<file path="src/rtl/s3g_tx_arbiter_pkg.sv">
`default_nettype none
// ============================================================================
// s3g_tx_arbiter_pkg : state encodings and requester indices for the arbiter
// Revision : 1.0
// ============================================================================
package s3g_tx_arbiter_pkg;

    localparam int S3G_MAX_PAYLOAD = 32;

    localparam int REQ_EXEC = 0;
    localparam int REQ_BUF  = 1;
    localparam int REQ_EVT  = 2;

    typedef enum logic [1:0] {
        ST_IDLE   = 2'd0,
        ST_START  = 2'd1,
        ST_STREAM = 2'd2,
        ST_DRAIN  = 2'd3
    } arb_state_t;

endpackage
`default_nettype wire

</file>
<file path="src/rtl/s3g_tx_arbiter_rr_picker.sv">
`default_nettype none
// ============================================================================
// s3g_tx_arbiter_rr_picker : combinational round-robin priority encoder
// Revision : 1.0
// ============================================================================
module s3g_tx_arbiter_rr_picker #(
    parameter int N  = 3,
    parameter int PW = 2
) (
    input  logic [N-1:0]  mask,
    input  logic [PW-1:0] ptr,
    output logic [N-1:0]  onehot,
    output logic          valid
);

    logic [PW-1:0] w_idx;

    // Scan from ptr upward with wrap; the first set mask bit wins.
    always_comb begin
        onehot = '0;
        valid  = 1'b0;
        w_idx  = '0;
        for (int i = 0; i < N; i++) begin
            w_idx = PW'((int'(ptr) + i) % N);
            if (!valid && mask[w_idx]) begin
                onehot[w_idx] = 1'b1;
                valid         = 1'b1;
            end
        end
    end

endmodule
`default_nettype wire

</file>
<file path="src/rtl/s3g_tx_arbiter.sv">
`default_nettype none
// ============================================================================
// s3g_tx_arbiter : per-packet arbitration of reply sources onto s3g_tx
// Revision : 1.0
// ============================================================================
module s3g_tx_arbiter
    import s3g_tx_arbiter_pkg::*;
#(
    parameter int NUM_REQ = 3,
    parameter int MAX_LEN = S3G_MAX_PAYLOAD,
    parameter int TIMEOUT = 4095,
    parameter int PRIO0   = 1
) (
    input  logic                 clk,
    input  logic                 rst_n,
    input  logic [NUM_REQ-1:0]   req_valid,
    input  logic [8*NUM_REQ-1:0] req_len,
    output logic [NUM_REQ-1:0]   req_ack,
    output logic [NUM_REQ-1:0]   grant,
    input  logic [8*NUM_REQ-1:0] req_data,
    input  logic [NUM_REQ-1:0]   req_data_valid,
    output logic [NUM_REQ-1:0]   req_data_ready,
    output logic                 tx_start,
    output logic [7:0]           tx_len,
    output logic [7:0]           tx_data,
    output logic                 tx_data_valid,
    input  logic                 tx_data_ready,
    input  logic                 tx_busy,
    output logic                 err_len,
    output logic                 err_timeout,
    output logic                 active
);

    localparam int PW = (NUM_REQ > 1) ? $clog2(NUM_REQ) : 1;
    localparam int SW = $clog2(TIMEOUT + 1);

    arb_state_t r_state, w_state_next;

    logic [NUM_REQ-1:0] r_grant, r_ack;
    logic [PW-1:0]      r_gidx, r_rr;
    logic [7:0]         r_len, r_cnt;
    logic [SW-1:0]      r_stall;
    logic               r_pad, r_err_len, r_err_timeout;

    logic [NUM_REQ-1:0] w_pick_mask, w_pick_onehot;
    logic               w_pick_valid;
    logic [PW-1:0]      w_win_idx;
    logic [7:0]         w_win_len, w_sel_data;
    logic               w_sel_valid, w_decide, w_reject, w_accept;
    logic               w_streaming, w_xfer;

    function automatic logic [PW-1:0] f_next_ptr(input logic [PW-1:0] w);
        if (int'(w) >= NUM_REQ - 1)
            return (PRIO0 != 0) ? PW'(REQ_BUF) : PW'(0);
        return w + PW'(1);
    endfunction

    // With strict priority the exec path masks everyone else out.
    always_comb begin
        w_pick_mask = req_valid;
        if (PRIO0 != 0) begin
            w_pick_mask = req_valid[REQ_EXEC] ? NUM_REQ'(1) : (req_valid & ~NUM_REQ'(1));
        end
    end

    s3g_tx_arbiter_rr_picker #(
        .N  (NUM_REQ),
        .PW (PW)
    ) u_rr_picker (
        .mask   (w_pick_mask),
        .ptr    (r_rr),
        .onehot (w_pick_onehot),
        .valid  (w_pick_valid)
    );

    always_comb begin
        w_win_idx   = '0;
        w_win_len   = '0;
        w_sel_data  = '0;
        w_sel_valid = 1'b0;
        for (int i = 0; i < NUM_REQ; i++) begin
            if (w_pick_onehot[i]) begin
                w_win_idx = PW'(i);
                w_win_len = req_len[8*i +: 8];
            end
            if (r_grant[i]) begin
                w_sel_data  = req_data[8*i +: 8];
                w_sel_valid = req_data_valid[i];
            end
        end
    end

    // A pending ack blocks a new decision so a requester still holding
    // req_valid for its ack cycle is not picked twice.
    assign w_decide = (r_state == ST_IDLE) && !tx_busy && (r_ack == '0) && w_pick_valid;
    assign w_reject = w_decide && (w_win_len > 8'(MAX_LEN));
    assign w_accept = w_decide && !w_reject;

    always_ff @(posedge clk or negedge rst_n) begin
        if (!rst_n) r_state <= ST_IDLE;
        else        r_state <= w_state_next;
    end

    always_comb begin
        w_state_next   = r_state;
        w_streaming    = (r_state == ST_STREAM);
        tx_start       = (r_state == ST_START);
        tx_data_valid  = w_streaming && (r_pad || w_sel_valid);
        tx_data        = (w_streaming && !r_pad && w_sel_valid) ? w_sel_data : 8'h00;
        req_data_ready = (w_streaming && !r_pad && tx_data_ready) ? (r_grant & req_data_valid) : '0;
        w_xfer         = tx_data_valid && tx_data_ready;
        case (r_state)
            ST_IDLE:   if (w_accept) w_state_next = ST_START;
            ST_START:  w_state_next = (r_len == 8'd0) ? ST_DRAIN : ST_STREAM;
            ST_STREAM: if (w_xfer && (r_cnt + 8'd1 == r_len)) w_state_next = ST_DRAIN;
            ST_DRAIN:  if (!tx_busy) w_state_next = ST_IDLE;
            default:   w_state_next = ST_IDLE;
        endcase
    end

    always_ff @(posedge clk or negedge rst_n) begin
        if (!rst_n) begin
            r_grant       <= '0;
            r_ack         <= '0;
            r_gidx        <= '0;
            r_rr          <= '0;
            r_len         <= '0;
            r_cnt         <= '0;
            r_stall       <= '0;
            r_pad         <= 1'b0;
            r_err_len     <= 1'b0;
            r_err_timeout <= 1'b0;
        end else begin
            r_ack         <= '0;
            r_err_len     <= 1'b0;
            r_err_timeout <= 1'b0;
            if (w_reject) begin
                r_ack     <= w_pick_onehot;
                r_err_len <= 1'b1;
                r_rr      <= f_next_ptr(w_win_idx);
            end
            if (w_accept) begin
                r_ack   <= w_pick_onehot;
                r_grant <= w_pick_onehot;
                r_gidx  <= w_win_idx;
                r_len   <= w_win_len;
                r_cnt   <= '0;
                r_stall <= '0;
                r_pad   <= 1'b0;
            end
            if (w_streaming) begin
                if (w_xfer) begin
                    r_cnt   <= r_cnt + 8'd1;
                    r_stall <= '0;
                end else if (!r_pad && !w_sel_valid) begin
                    // Saturated counter plus one more empty cycle: pad out the frame.
                    if (r_stall == SW'(TIMEOUT)) begin
                        r_pad         <= 1'b1;
                        r_err_timeout <= 1'b1;
                    end else begin
                        r_stall <= r_stall + SW'(1);
                    end
                end
            end
            if ((r_state == ST_DRAIN) && !tx_busy) begin
                r_grant <= '0;
                r_rr    <= f_next_ptr(r_gidx);
                r_len   <= '0;
                r_pad   <= 1'b0;
            end
        end
    end

    assign req_ack     = r_ack;
    assign grant       = r_grant;
    assign tx_len      = r_len;
    assign err_len     = r_err_len;
    assign err_timeout = r_err_timeout;
    assign active      = (r_state != ST_IDLE);

endmodule
`default_nettype wire

</file>
<file path="config.mk">
export PLATFORM = asap7
export DESIGN_NAME = s3g_tx_arbiter
export DESIGN_NICKNAME = d
export VERILOG_FILES = /design/src/rtl/s3g_tx_arbiter_pkg.sv /design/src/rtl/s3g_tx_arbiter_rr_picker.sv /design/src/rtl/s3g_tx_arbiter.sv
export SDC_FILE = /design/constraint.sdc
export NUM_CORES = 1
export LEC_CHECK = 0
export BUFFER_PORTS_ARGS = -buffer_cell BUFx4_ASAP7_75t_R
export CORE_MARGIN = 1
export CORE_UTILIZATION = 25
export CORNER = WC
export CTS_BUF_LIST = BUFx4_ASAP7_75t_R BUFx8_ASAP7_75t_R
export DETAILED_ROUTE_END_ITERATION = 8
export GPL_TIMING_DRIVEN = 0
export PLACE_DENSITY = 0.43
export SLEW_MARGIN = 20
export SYNTH_ARGS = -nofsm -noshare
export SYNTH_HDL_FRONTEND = slang
export SYNTH_SLANG_ARGS = --single-unit
</file>
<file path="constraint.sdc">
# times in ps, capacitances in fF
create_clock -name clk -period 680 [get_ports clk]
set_input_delay 102 -clock clk [delete_from_list [all_inputs] [get_ports clk]]
set_output_delay 102 -clock clk [all_outputs]
set_load 2 [all_outputs]
</file>
==> impl_results.md, run 1 <==
- Run status: finished, final reports clean
- CTS resizes: 0
- Post-route cell area: 59.41 sq um
- Nets: 547
- Power Density: 5570 nW/um^2
- Post-DP Area: 58.60 sq um
- Worst-skew pair later-pin latency: 85 ps
- Core Footprint: 177.2 sq um
- Worst-Margin Slew: 164.0 ps
- Fraction of layout cells with a size suffix above 1: 0.4143
- Post-CTS setup buffer count: 0
- Compound-cell area share of the yosys netlist: 0.2325
- Horiz. Die Dim: 15.42 microns
- Setup CP Type: flop to flop
- Post-Route WL: 1213 microns
- Gpl congestion: 0.5518
- Layout area overhead: 31.96%
- DPL Wire Length: 974.9 microns
- Wire length on M3: 574 microns
- M2 WL: 501 microns
- Top cells by area, synth: DFFASRHQNx1 (36%), AND3x1 (6.4%), AND2x2 (6.0%)
- Yosys top cell area share: 0.3620
- Routed vias: 3750
- Final core occ: 0.3353
- Largest family of logic cells by synthesized area: simple AND/OR/NAND/NOR gates
- Vias in the first global route: 3554
- Mean Syn Cell Area: 0.1275 sq um
- Starting density of the core: 0.2541
- Synth unique cells: 32
- Largest net degree at the start of global routing: 44
- First-pass GRT wire length: 1854 microns
- Ports: 88
- CTS tree: built
- Startpoint Class: flop
- DR pass1 iterations: 3
- Wire per inst: 2.063 microns
- Most frequent cells in the layout: BUFx4 (92), INVx1 (44), DFFASRHQNx1 (43), TIEHIx1 (43), AND3x1 (33)
- Routed vias/inst: 6.378
- Tcrit/Tclk final: 0.9007
- Grt ovf: 0
- Synth area leader: DFFASRHQNx1
- Synth Cell Area: 45.02 sq um
- Clock skew: 5.153 ps
- N_diodes: 0
- Final-report max-slew violation count: 0
- Worst EP required: 738 ps
- Max VDD drop: 1.432 mV
- Hold Buf Count CTS: 0
- Design Power: 330.9 uW
- Worst setup EP type: flop
- Maxcap violations: 0
- Ys async rst share: 1.000
- GRT Total Usage: 0.06123
- Die H: 15.42 microns
- DRC violation count after routing: 0
- Register area share after synthesis: 0.3620
- Finish-stage setup viols: 0
- Antenna Nets Post-Route: 0
- Warnings from Yosys: 1
- Fmax: 1633 MHz
- Mapped Cells: 353
- CP arrival: 671 ps
- Htree depth: 2
- Routed wl M4: 77 microns
- Worst Hold Class: input port to asynchronous set/reset pin
- Xor/xnor share of the synthesized area: 0.03918
- Clock Tree Buf Depth: 2
- Max FO, Critical Path: 10
- Number of synthesized register bits: 43
- PortBufs: 87
- Headroom to the max-slew limit: 0.4876
- CTS Root Cell: BUFx4
- Min cycle time layout: 612.5 ps
- P_leak: 721.7 nW
- Hold Vio Cnt, Final: 0
- Commonest non-fill, non-tap cell in the layout: BUFx4
- Adder-cell share of the synthesized area: 0
- Die area: 237.7 sq um
- Prevailing post-synth register cell: DFFASRHQNx1
- Unrepaired setup endpoints after global routing: false
- Setup TNS: 0 ps
- Clock Pin Slew Worst Setup and Hold Paths: 39 ps
- Number of DRC markers in iteration 0: 74
- Row count: 49
- Sink Count: 43
- Post-synthesis simple-gate area fraction: 0.2824
- TritonCTS Buffers: 5
- Worst hold margin: 39.67 ps
## flip-flops by register name, indices dropped and copies added, names as in the netlist, 2 cells and up
| signal | cells |
|---|---|
| r_gidx | 2 |
| req_ack | 3 |
| tx_len | 8 |
| r_state | 2 |
| r_cnt | 8 |
| r_stall | 12 |
| r_rr | 2 |
| grant | 3 |
## per-stage QoR
stage / worst slack (ps) / instances
final: 67.49 / 588
after global routing: 51.26 / 588
after CTS: 67.60 / 588
after detailed placement: 53.38 / 580
after global placement: 53.65 / 580
after floorplan: 112.1 / 395
## critical path, cell delays in order (launching register included)
cell         delay [ps]
DFFASRHQNx1         125
OR5x1               102
OR5x1                97
OR4x1                85
AND3x2               47
BUFx6f               35
INVx2                27
AO32x1               40
BUFx2                27
## report_power, final
group,total [mW],internal [mW],switching (mW)
clock,0.0354,0.0151,0.0203
combinational,0.202,0.108,0.0933
sequential,0.0936,0.0731,0.0204
total,0.331,0.196,0.134
## cells in the mapped netlist, types with 2 or more instances
master       number
INVx1            44
DFFASRHQNx1      43
AND3x1           33
AND2x2           31
BUFx2            22
AO21x1           21
OR3x1            21
NOR2x1           19
OA211x2          17
AO221x1          16
NAND2x1          12
OR2x2            11
OA21x2            9
OAI21x1           9
XNOR2x2           8
AND4x1            7
AO32x1            6
OR5x1             4
OAI22x1           3
XOR2x2            3
OA31x2            2
OR4x1             2
## logic make-up after synthesis
family	count (synthesis)
buffers and inverters	68
other	1
DFF	43
and+or+nand+nor	142
AOI/OAI and AO/OA	88
xor gates and xnor gates	11
## path summary, 6_finish.rpt
| check | from | end | slack [ps] | cells after the start |
|---|---|---|---|---|
| max in group asynchronous | rst_n | tx_len[3]$_DFFE_PN0P_ | 591 | 1 |
| max reg2reg | r_stall[0]$_DFF_PN0_ | r_stall[8]$_DFF_PN0_ | 67 | 8 |
| min | rst_n | r_stall[4]$_DFF_PN0_ | 40 | 1 |
| min reg2reg | r_stall[11]$_DFF_PN0_ | r_stall[11]$_DFF_PN0_ | 106 | 2 |
| min in group clk | tx_data_ready | r_cnt[1]$_DFF_PN0_ | 91 | 3 |
| max | r_stall[0]$_DFF_PN0_ | r_stall[8]$_DFF_PN0_ | 67 | 8 |
## layer usage
| layer | global-route usage | share of wire |
|---|---|---|
| M4 | 0.02152 | 0.063 |
| M3 | 0.1192 | 0.47 |
| M5 | 0.02423 | 0.049 |
| M6 | 0 | 0 |
| M7 | 0 | 0 |
| M2 | 0.1343 | 0.41 |
## final cells by class
type                            instances  area [sq um]
Clock buffer                            6        0.6853
Inverter                               45         1.983
Tap cell                               98         2.858
Timing Repair Buffer                   87         8.879
Fill cell                             917         117.8
Sequential cell                        43         16.30
Multi-Input combinational cell        241         24.95
Tie cell                               43         1.881
Clock inverter                          2        0.1312
Buffer                                 23         1.750
Power figures use the tool's default switching activity.
==> inputs of run 2 (changes only) <==
CTS_BUF_LIST = BUFx4_ASAP7_75t_R   (was BUFx4_ASAP7_75t_R BUFx8_ASAP7_75t_R)
==> impl_results.md, run 2 (same netlist as run 1, synthesis figures left out) <==
- Hold Vio Cnt, Final: 0 (unchanged)
- Commonest non-fill, non-tap cell in the layout: BUFx4
- N_diodes: 0 (unchanged)
- DR pass1 iterations: 3 (unchanged)
- Number of DRC markers in iteration 0: 67 (-9.5%)
- Layout area overhead: 31.70%
- PnR worst setup slack: 66.28 ps (-1.214 ps)
- Headroom to the max-slew limit: 0.4858 (-0.001774)
- Fraction of layout cells with a size suffix above 1: 0.4143 (unchanged)
- GRT Total Usage: 0.06138 (+0.0001441)
- DP Cell Count: 580 (unchanged)
- Clock skew: 5.202 ps (+0.04824 ps)
- Row count: 49 (unchanged)
- Worst Hold Class: input port to asynchronous set/reset pin
- Tcrit/Tclk final: 0.9025 (+0.001785)
- Setup TNS: 0 ps (unchanged)
- CP top delay family: simple AND/OR/NAND/NOR gates
- Die H: 15.42 microns (unchanged)
- Unrepaired setup endpoints after global routing: false
- Routed vias/inst: 6.396 (+0.29%)
- Post-Route WL: 1214 microns (about the same)
- Max VDD drop: 1.431 mV (-0.11%)
- Antenna Nets Post-Route: 0 (unchanged)
- Slowest cell on the critical path: DFFASRHQNx1
- Grt ovf: 0 (unchanged)
- Max reg flops: 12 (unchanged)
- Horiz. Die Dim: 15.42 microns (unchanged)
- Core Footprint: 177.2 sq um (unchanged)
- Worst hold margin: 39.20 ps (-0.4693 ps)
- Final-report max-slew violation count: 0 (unchanged)
- Sink Count: 43 (unchanged)
- Htree depth: 2 (unchanged)
- Die area: 237.7 sq um (unchanged)
- PortBufs: 87 (unchanged)
- Gpl congestion: 0.5518 (unchanged)
- DPL Wire Length: 974.9 microns (unchanged)
- Starting density of the core: 0.2541 (unchanged)
- Max FO, Critical Path: 10 (unchanged)
- GR Layer Usage M2: 0.1340 (-0.0002987)
- Reg with most FFs: r_stall
- Largest stage delay on the critical path: 125 ps (about the same)
- Post-route cell area: 59.30 sq um (-0.20%)
- Finish-stage setup viols: 0 (unchanged)
- P_leak: 719.1 nW (-0.36%)
- Startpoint Class: flop
- Worst EP required: 739 ps (about the same)
- CTS tree: built
- Setup CP Type: flop to flop
- Maxcap violations: 0 (unchanged)
- TritonCTS Buffers: 5 (unchanged)
- Design Power: 327.8 uW (-0.95%)
- Clock Tree Buf Depth: 2 (unchanged)
- CP most frequent cell: OR5x1
- CP arrival: 673 ps (+2 ps)
- GR Util M4: 0.02152 (unchanged)
- Routed vias: 3761 (+0.29%)
- Most frequent cells in the layout: BUFx4 (92), INVx1 (44), DFFASRHQNx1 (43), TIEHIx1 (43), AND3x1 (33)
- Wire per inst: 2.065 microns (about the same)
- Clock Pin Slew Worst Setup and Hold Paths: 39 ps (about the same)
- Min cycle time layout: 613.7 ps (+1.214 ps)
- Post-Place Setup Slack: 53.38 ps (unchanged)
- Power Density: 5528 nW/um^2 (-0.76%)
- Vias in the first global route: 3560 (+0.17%)
- Worst-Margin Slew: 164.5 ps (+0.5679 ps)
- First-pass GRT wire length: 1854 microns (unchanged)
- CTS Root Cell: BUFx4
- CP Buf/Inv Count: 3 (unchanged)
- Largest net degree at the start of global routing: 44 (unchanged)
- Worst setup EP type: flop
- Final core occ: 0.3347 (-0.0006590)
- Grt M3 use: 0.1193 (+0.0001253)
- Non-filler instance count after layout: 588 (unchanged)
- Nets: 547 (unchanged)
- Hold Buf Count CTS: 0 (unchanged)
- GR peak layer: M2
- DRC violation count after routing: 0 (unchanged)
- Post-DP Area: 58.60 sq um (unchanged)
- Run status: finished, final reports clean
- Post-CTS setup buffer count: 0 (unchanged)
- CTS resizes: 0 (unchanged)
- Worst-path cell chain: OR5x1, OR5x1, OR4x1, AND3x2, BUFx6f, INVx2, AO32x1, BUFx2
- Worst-skew pair later-pin latency: 85 ps (about the same)
- Fmax: 1629 MHz (-0.20%)
- Ports: 88 (unchanged)
==> run 2: cell types whose count changed in the layout (fill, tap and decap cells not counted), sizes merged <==
cell	change
INV	+1
BUF	-1
==> run 2: worst paths after layout <==
path	slack, ps	depth (start not counted)	start	end
min in group clk	90	3	tx_data_ready	r_cnt[1]$_DFF_PN0_
worst min-delay path	39	1	rst_n	r_stall[4]$_DFF_PN0_
worst max register to register	66	8	r_stall[0]$_DFF_PN0_	r_stall[8]$_DFF_PN0_
max in group asynchronous	592	1	rst_n	tx_len[3]$_DFFE_PN0P_
worst max-delay path	66	8	r_stall[0]$_DFF_PN0_	r_stall[8]$_DFF_PN0_
worst min register to register	106	2	r_stall[11]$_DFF_PN0_	r_stall[11]$_DFF_PN0_
==> run 2: final cells by class <==
cell class / instances / area (sq um)
Multi-Input combinational cell: 241 / 24.95
Clock buffer: 5 / 0.5103
Inverter: 45 / 1.983
Timing Repair Buffer: 87 / 8.879
Buffer: 23 / 1.750
Clock inverter: 3 / 0.1895
Tie cell: 43 / 1.881
Tap cell: 98 / 2.858
Fill cell: 918 / 117.9
Sequential cell: 43 / 16.30
==> run 2: metal layers <==
metal,wire (microns),vias up
M7,0,-
M6,0,0
M5,61,0
M4,74,64
M3,574,160
M2,503,2070
M1,-,1467
==> run 2: power breakdown <==
| part | total (mW) | internal [mW] | switching [mW] |
|---|---|---|---|
| combinational | 0.202 | 0.108 | 0.0933 |
| sequential | 0.0937 | 0.0731 | 0.0205 |
| clock | 0.0322 | 0.0115 | 0.0206 |
==> run 2: worst register-to-register path, stage delays in order (launching register included) <==
cell	delay (ps)
DFFASRHQNx1	125
OR5x1	103
OR5x1	97
OR4x1	85
AND3x2	48
BUFx6f	35
INVx2	28
AO32x1	41
BUFx2	27
==> inputs of run 3 (changes only) <==
RECOVER_POWER = 100   (was unset)
==> impl_results.md, run 3 (same netlist as run 1, synthesis figures left out) <==
- Worst-Margin Slew: 302.9 ps (+138.4 ps)
- DPL Wire Length: 974.9 microns (unchanged)
- Largest stage delay on the critical path: 125 ps (about the same)
- Gpl congestion: 0.5518 (unchanged)
- Non-filler instance count after layout: 588 (unchanged)
- Most frequent cells in the layout: BUFx4 (91), INVx1 (44), DFFASRHQNx1 (43), TIEHIx1 (43), AND3x1 (34)
- R2R depth: 8 (unchanged)
- Worst-skew pair later-pin latency: 85 ps (about the same)
- Post-Route WL: 1213 microns (about the same)
- FF+latch area: 16.30 sq um (unchanged)
- Largest net degree at the start of global routing: 44 (unchanged)
- N_diodes: 0 (unchanged)
- Worst R2R Setup Slack: 60 ps (-6 ps)
- CTS Root Cell: BUFx4
- CP most frequent cell: OR5x1
- Worst hold margin: 73.38 ps (+34.18 ps)
- CTS resizes: 0 (unchanged)
- Startpoint Class: flop
- Sink Count: 43 (unchanged)
- Multi-input logic area: 24.93 sq um (about the same)
- Commonest non-fill, non-tap cell in the layout: BUFx4
- Fmax: 1614 MHz (-0.96%)
- Routed vias: 3759 (-0.053%)
- Horiz. Die Dim: 15.42 microns (unchanged)
- Row count: 49 (unchanged)
- Post-CTS setup buffer count: 0 (unchanged)
- Nets: 547 (unchanged)
- GRT Total Usage: 0.06138 (unchanged)
- Starting density of the core: 0.2541 (unchanged)
- Htree depth: 2 (unchanged)
- Ports: 88 (unchanged)
- Core Footprint: 177.2 sq um (unchanged)
- Clock skew: 5.202 ps (-0.00004000 ps)
- Wire per inst: 2.063 microns (about the same)
- Max reg flops: 12 (unchanged)
- Setup TNS: 0 ps (unchanged)
- Final core occ: 0.3344 (about the same)
- Hold Vio Cnt, Final: 0 (unchanged)
- Worst EP required: 739 ps (about the same)
- Worst setup EP type: flop
- Die area: 237.7 sq um (unchanged)
- Die H: 15.42 microns (unchanged)
- Power Density: 5523 nW/um^2 (about the same)
- Antenna Nets Post-Route: 0 (unchanged)
- Layout area overhead: 31.61% (about the same)
- Setup CP Type: flop to flop
- Min cycle time layout: 619.7 ps (+5.975 ps)
- Worst-path cell chain: OR5x1, OR5x1, OR4x1, AND3x1, BUFx6f, INVx2, AO32x1, BUFx2
- TritonCTS Buffers: 5 (unchanged)
- Max FO, Critical Path: 10 (unchanged)
- Max VDD drop: 1.414 mV (-1.2%)
- Number of DRC markers in iteration 0: 72 (+7.5%)
- Fraction of layout cells with a size suffix above 1: 0.4122 (-0.002041)
- Unrepaired setup endpoints after global routing: false
- Hold Buf Count CTS: 0 (unchanged)
- Clock Pin Slew Worst Setup and Hold Paths: 39 ps (about the same)
- R2r startpoint: r_stall[0]$_DFF_PN0_
- Reg with most FFs: r_stall
- Worst Hold Class: input port to asynchronous set/reset pin
- First-pass GRT wire length: 1854 microns (unchanged)
- CTS tree: built
- Vias in the first global route: 3560 (unchanged)
- Slowest cell on the critical path: DFFASRHQNx1
- Routed vias/inst: 6.393 (about the same)
- DP Cell Count: 580 (unchanged)
- Maxcap violations: 0 (unchanged)
- FF-to-FF End: r_stall[8]$_DFF_PN0_
- DRC violation count after routing: 0 (unchanged)
- Grt ovf: 0 (unchanged)
- Tcrit/Tclk final: 0.9113 (+0.008786)
- Run status: finished, final reports clean
- Headroom to the max-slew limit: 0.05328 (-0.4325)
- Fillers: 919 (+0.11%)
- PortBufs: 87 (unchanged)
- CP arrival: 679 ps (+6 ps)
- Design Power: 327.3 uW (-0.16%)
- Clock Tree Buf Depth: 2 (unchanged)
- P_leak: 718.1 nW (-0.15%)
- Finish-stage setup viols: 0 (unchanged)
- DR pass1 iterations: 3 (unchanged)
- Final-report max-slew violation count: 0 (unchanged)
[run 3: cell count changes in the layout (fill, tap and decap cells not counted)]
cell,before,now
AND3x1,33,34
AND3x2,1,0
BUFx2,22,23
BUFx4,92,91
[run 3: how the worst max path moves through the flow]
stage	endpoint	depth (start not counted)	slack [ps]	from
2_1_floorplan	r_stall[2]$_DFF_PN0_	8	112	r_stall[0]$_DFF_PN0_
3_3_place_gp	r_gidx[1]$_DFFE_PN0P_	9	54	req_valid[2]
3_5_place_dp	r_gidx[0]$_DFFE_PN0P_	9	53	req_valid[2]
4_1_cts	r_stall[8]$_DFF_PN0_	8	68	r_stall[0]$_DFF_PN0_
5_1_grt	r_stall[8]$_DFF_PN0_	8	43	r_stall[0]$_DFF_PN0_
6_report	r_stall[8]$_DFF_PN0_	8	60	r_stall[0]$_DFF_PN0_
[run 3: worst max-delay path: cells and delay by family (launching register included)]
family	cells	cell delay, ps
AO/OA/AOI/OAI	1	40
buffers and inverters	3	93
flip-flops	1	125
AND/OR/NAND/NOR	4	333
[run 3: metal layers]
| layer | vias up | routed length, microns | global-route usage | part of all wire |
|---|---|---|---|---|
| M1 | 1467 | - | - | - |
| M2 | 2066 | 502 | 0.1340 | 0.41 |
| M3 | 162 | 573 | 0.1193 | 0.47 |
| M4 | 64 | 74 | 0.02152 | 0.061 |
| M5 | 0 | 61 | 0.02525 | 0.050 |
| M6 | 0 | 0 | 0 | 0 |
| M7 | - | 0 | 0 | 0 |
[run 3: layout make-up]
class | count | area share
inverters | 45 | 0.03346
clock inverters | 3 | 0.003199
multi-input cells | 241 | 0.4208
tie cells | 43 | 0.03174
repair buffers | 87 | 0.1494
flip-flops and latches | 43 | 0.2751
plain buffers | 23 | 0.02953
clock buffers | 5 | 0.008612
well taps | 98 | 0.04823
[run 3: per-stage QoR]
step	instance area, sq um	setup slack, ps
after global routing	59.25	43.05
after detailed placement	58.60	53.38
after CTS	59.30	67.61
after global placement	58.60	53.65
final	59.25	60.30
after floorplan	46.86	112.1
[run 3: power breakdown]
part	switching (mW)	internal (mW)	total, mW
sequential	0.0205	0.0731	0.0937
clock	0.0206	0.0115	0.0322
combinational	0.0932	0.108	0.201
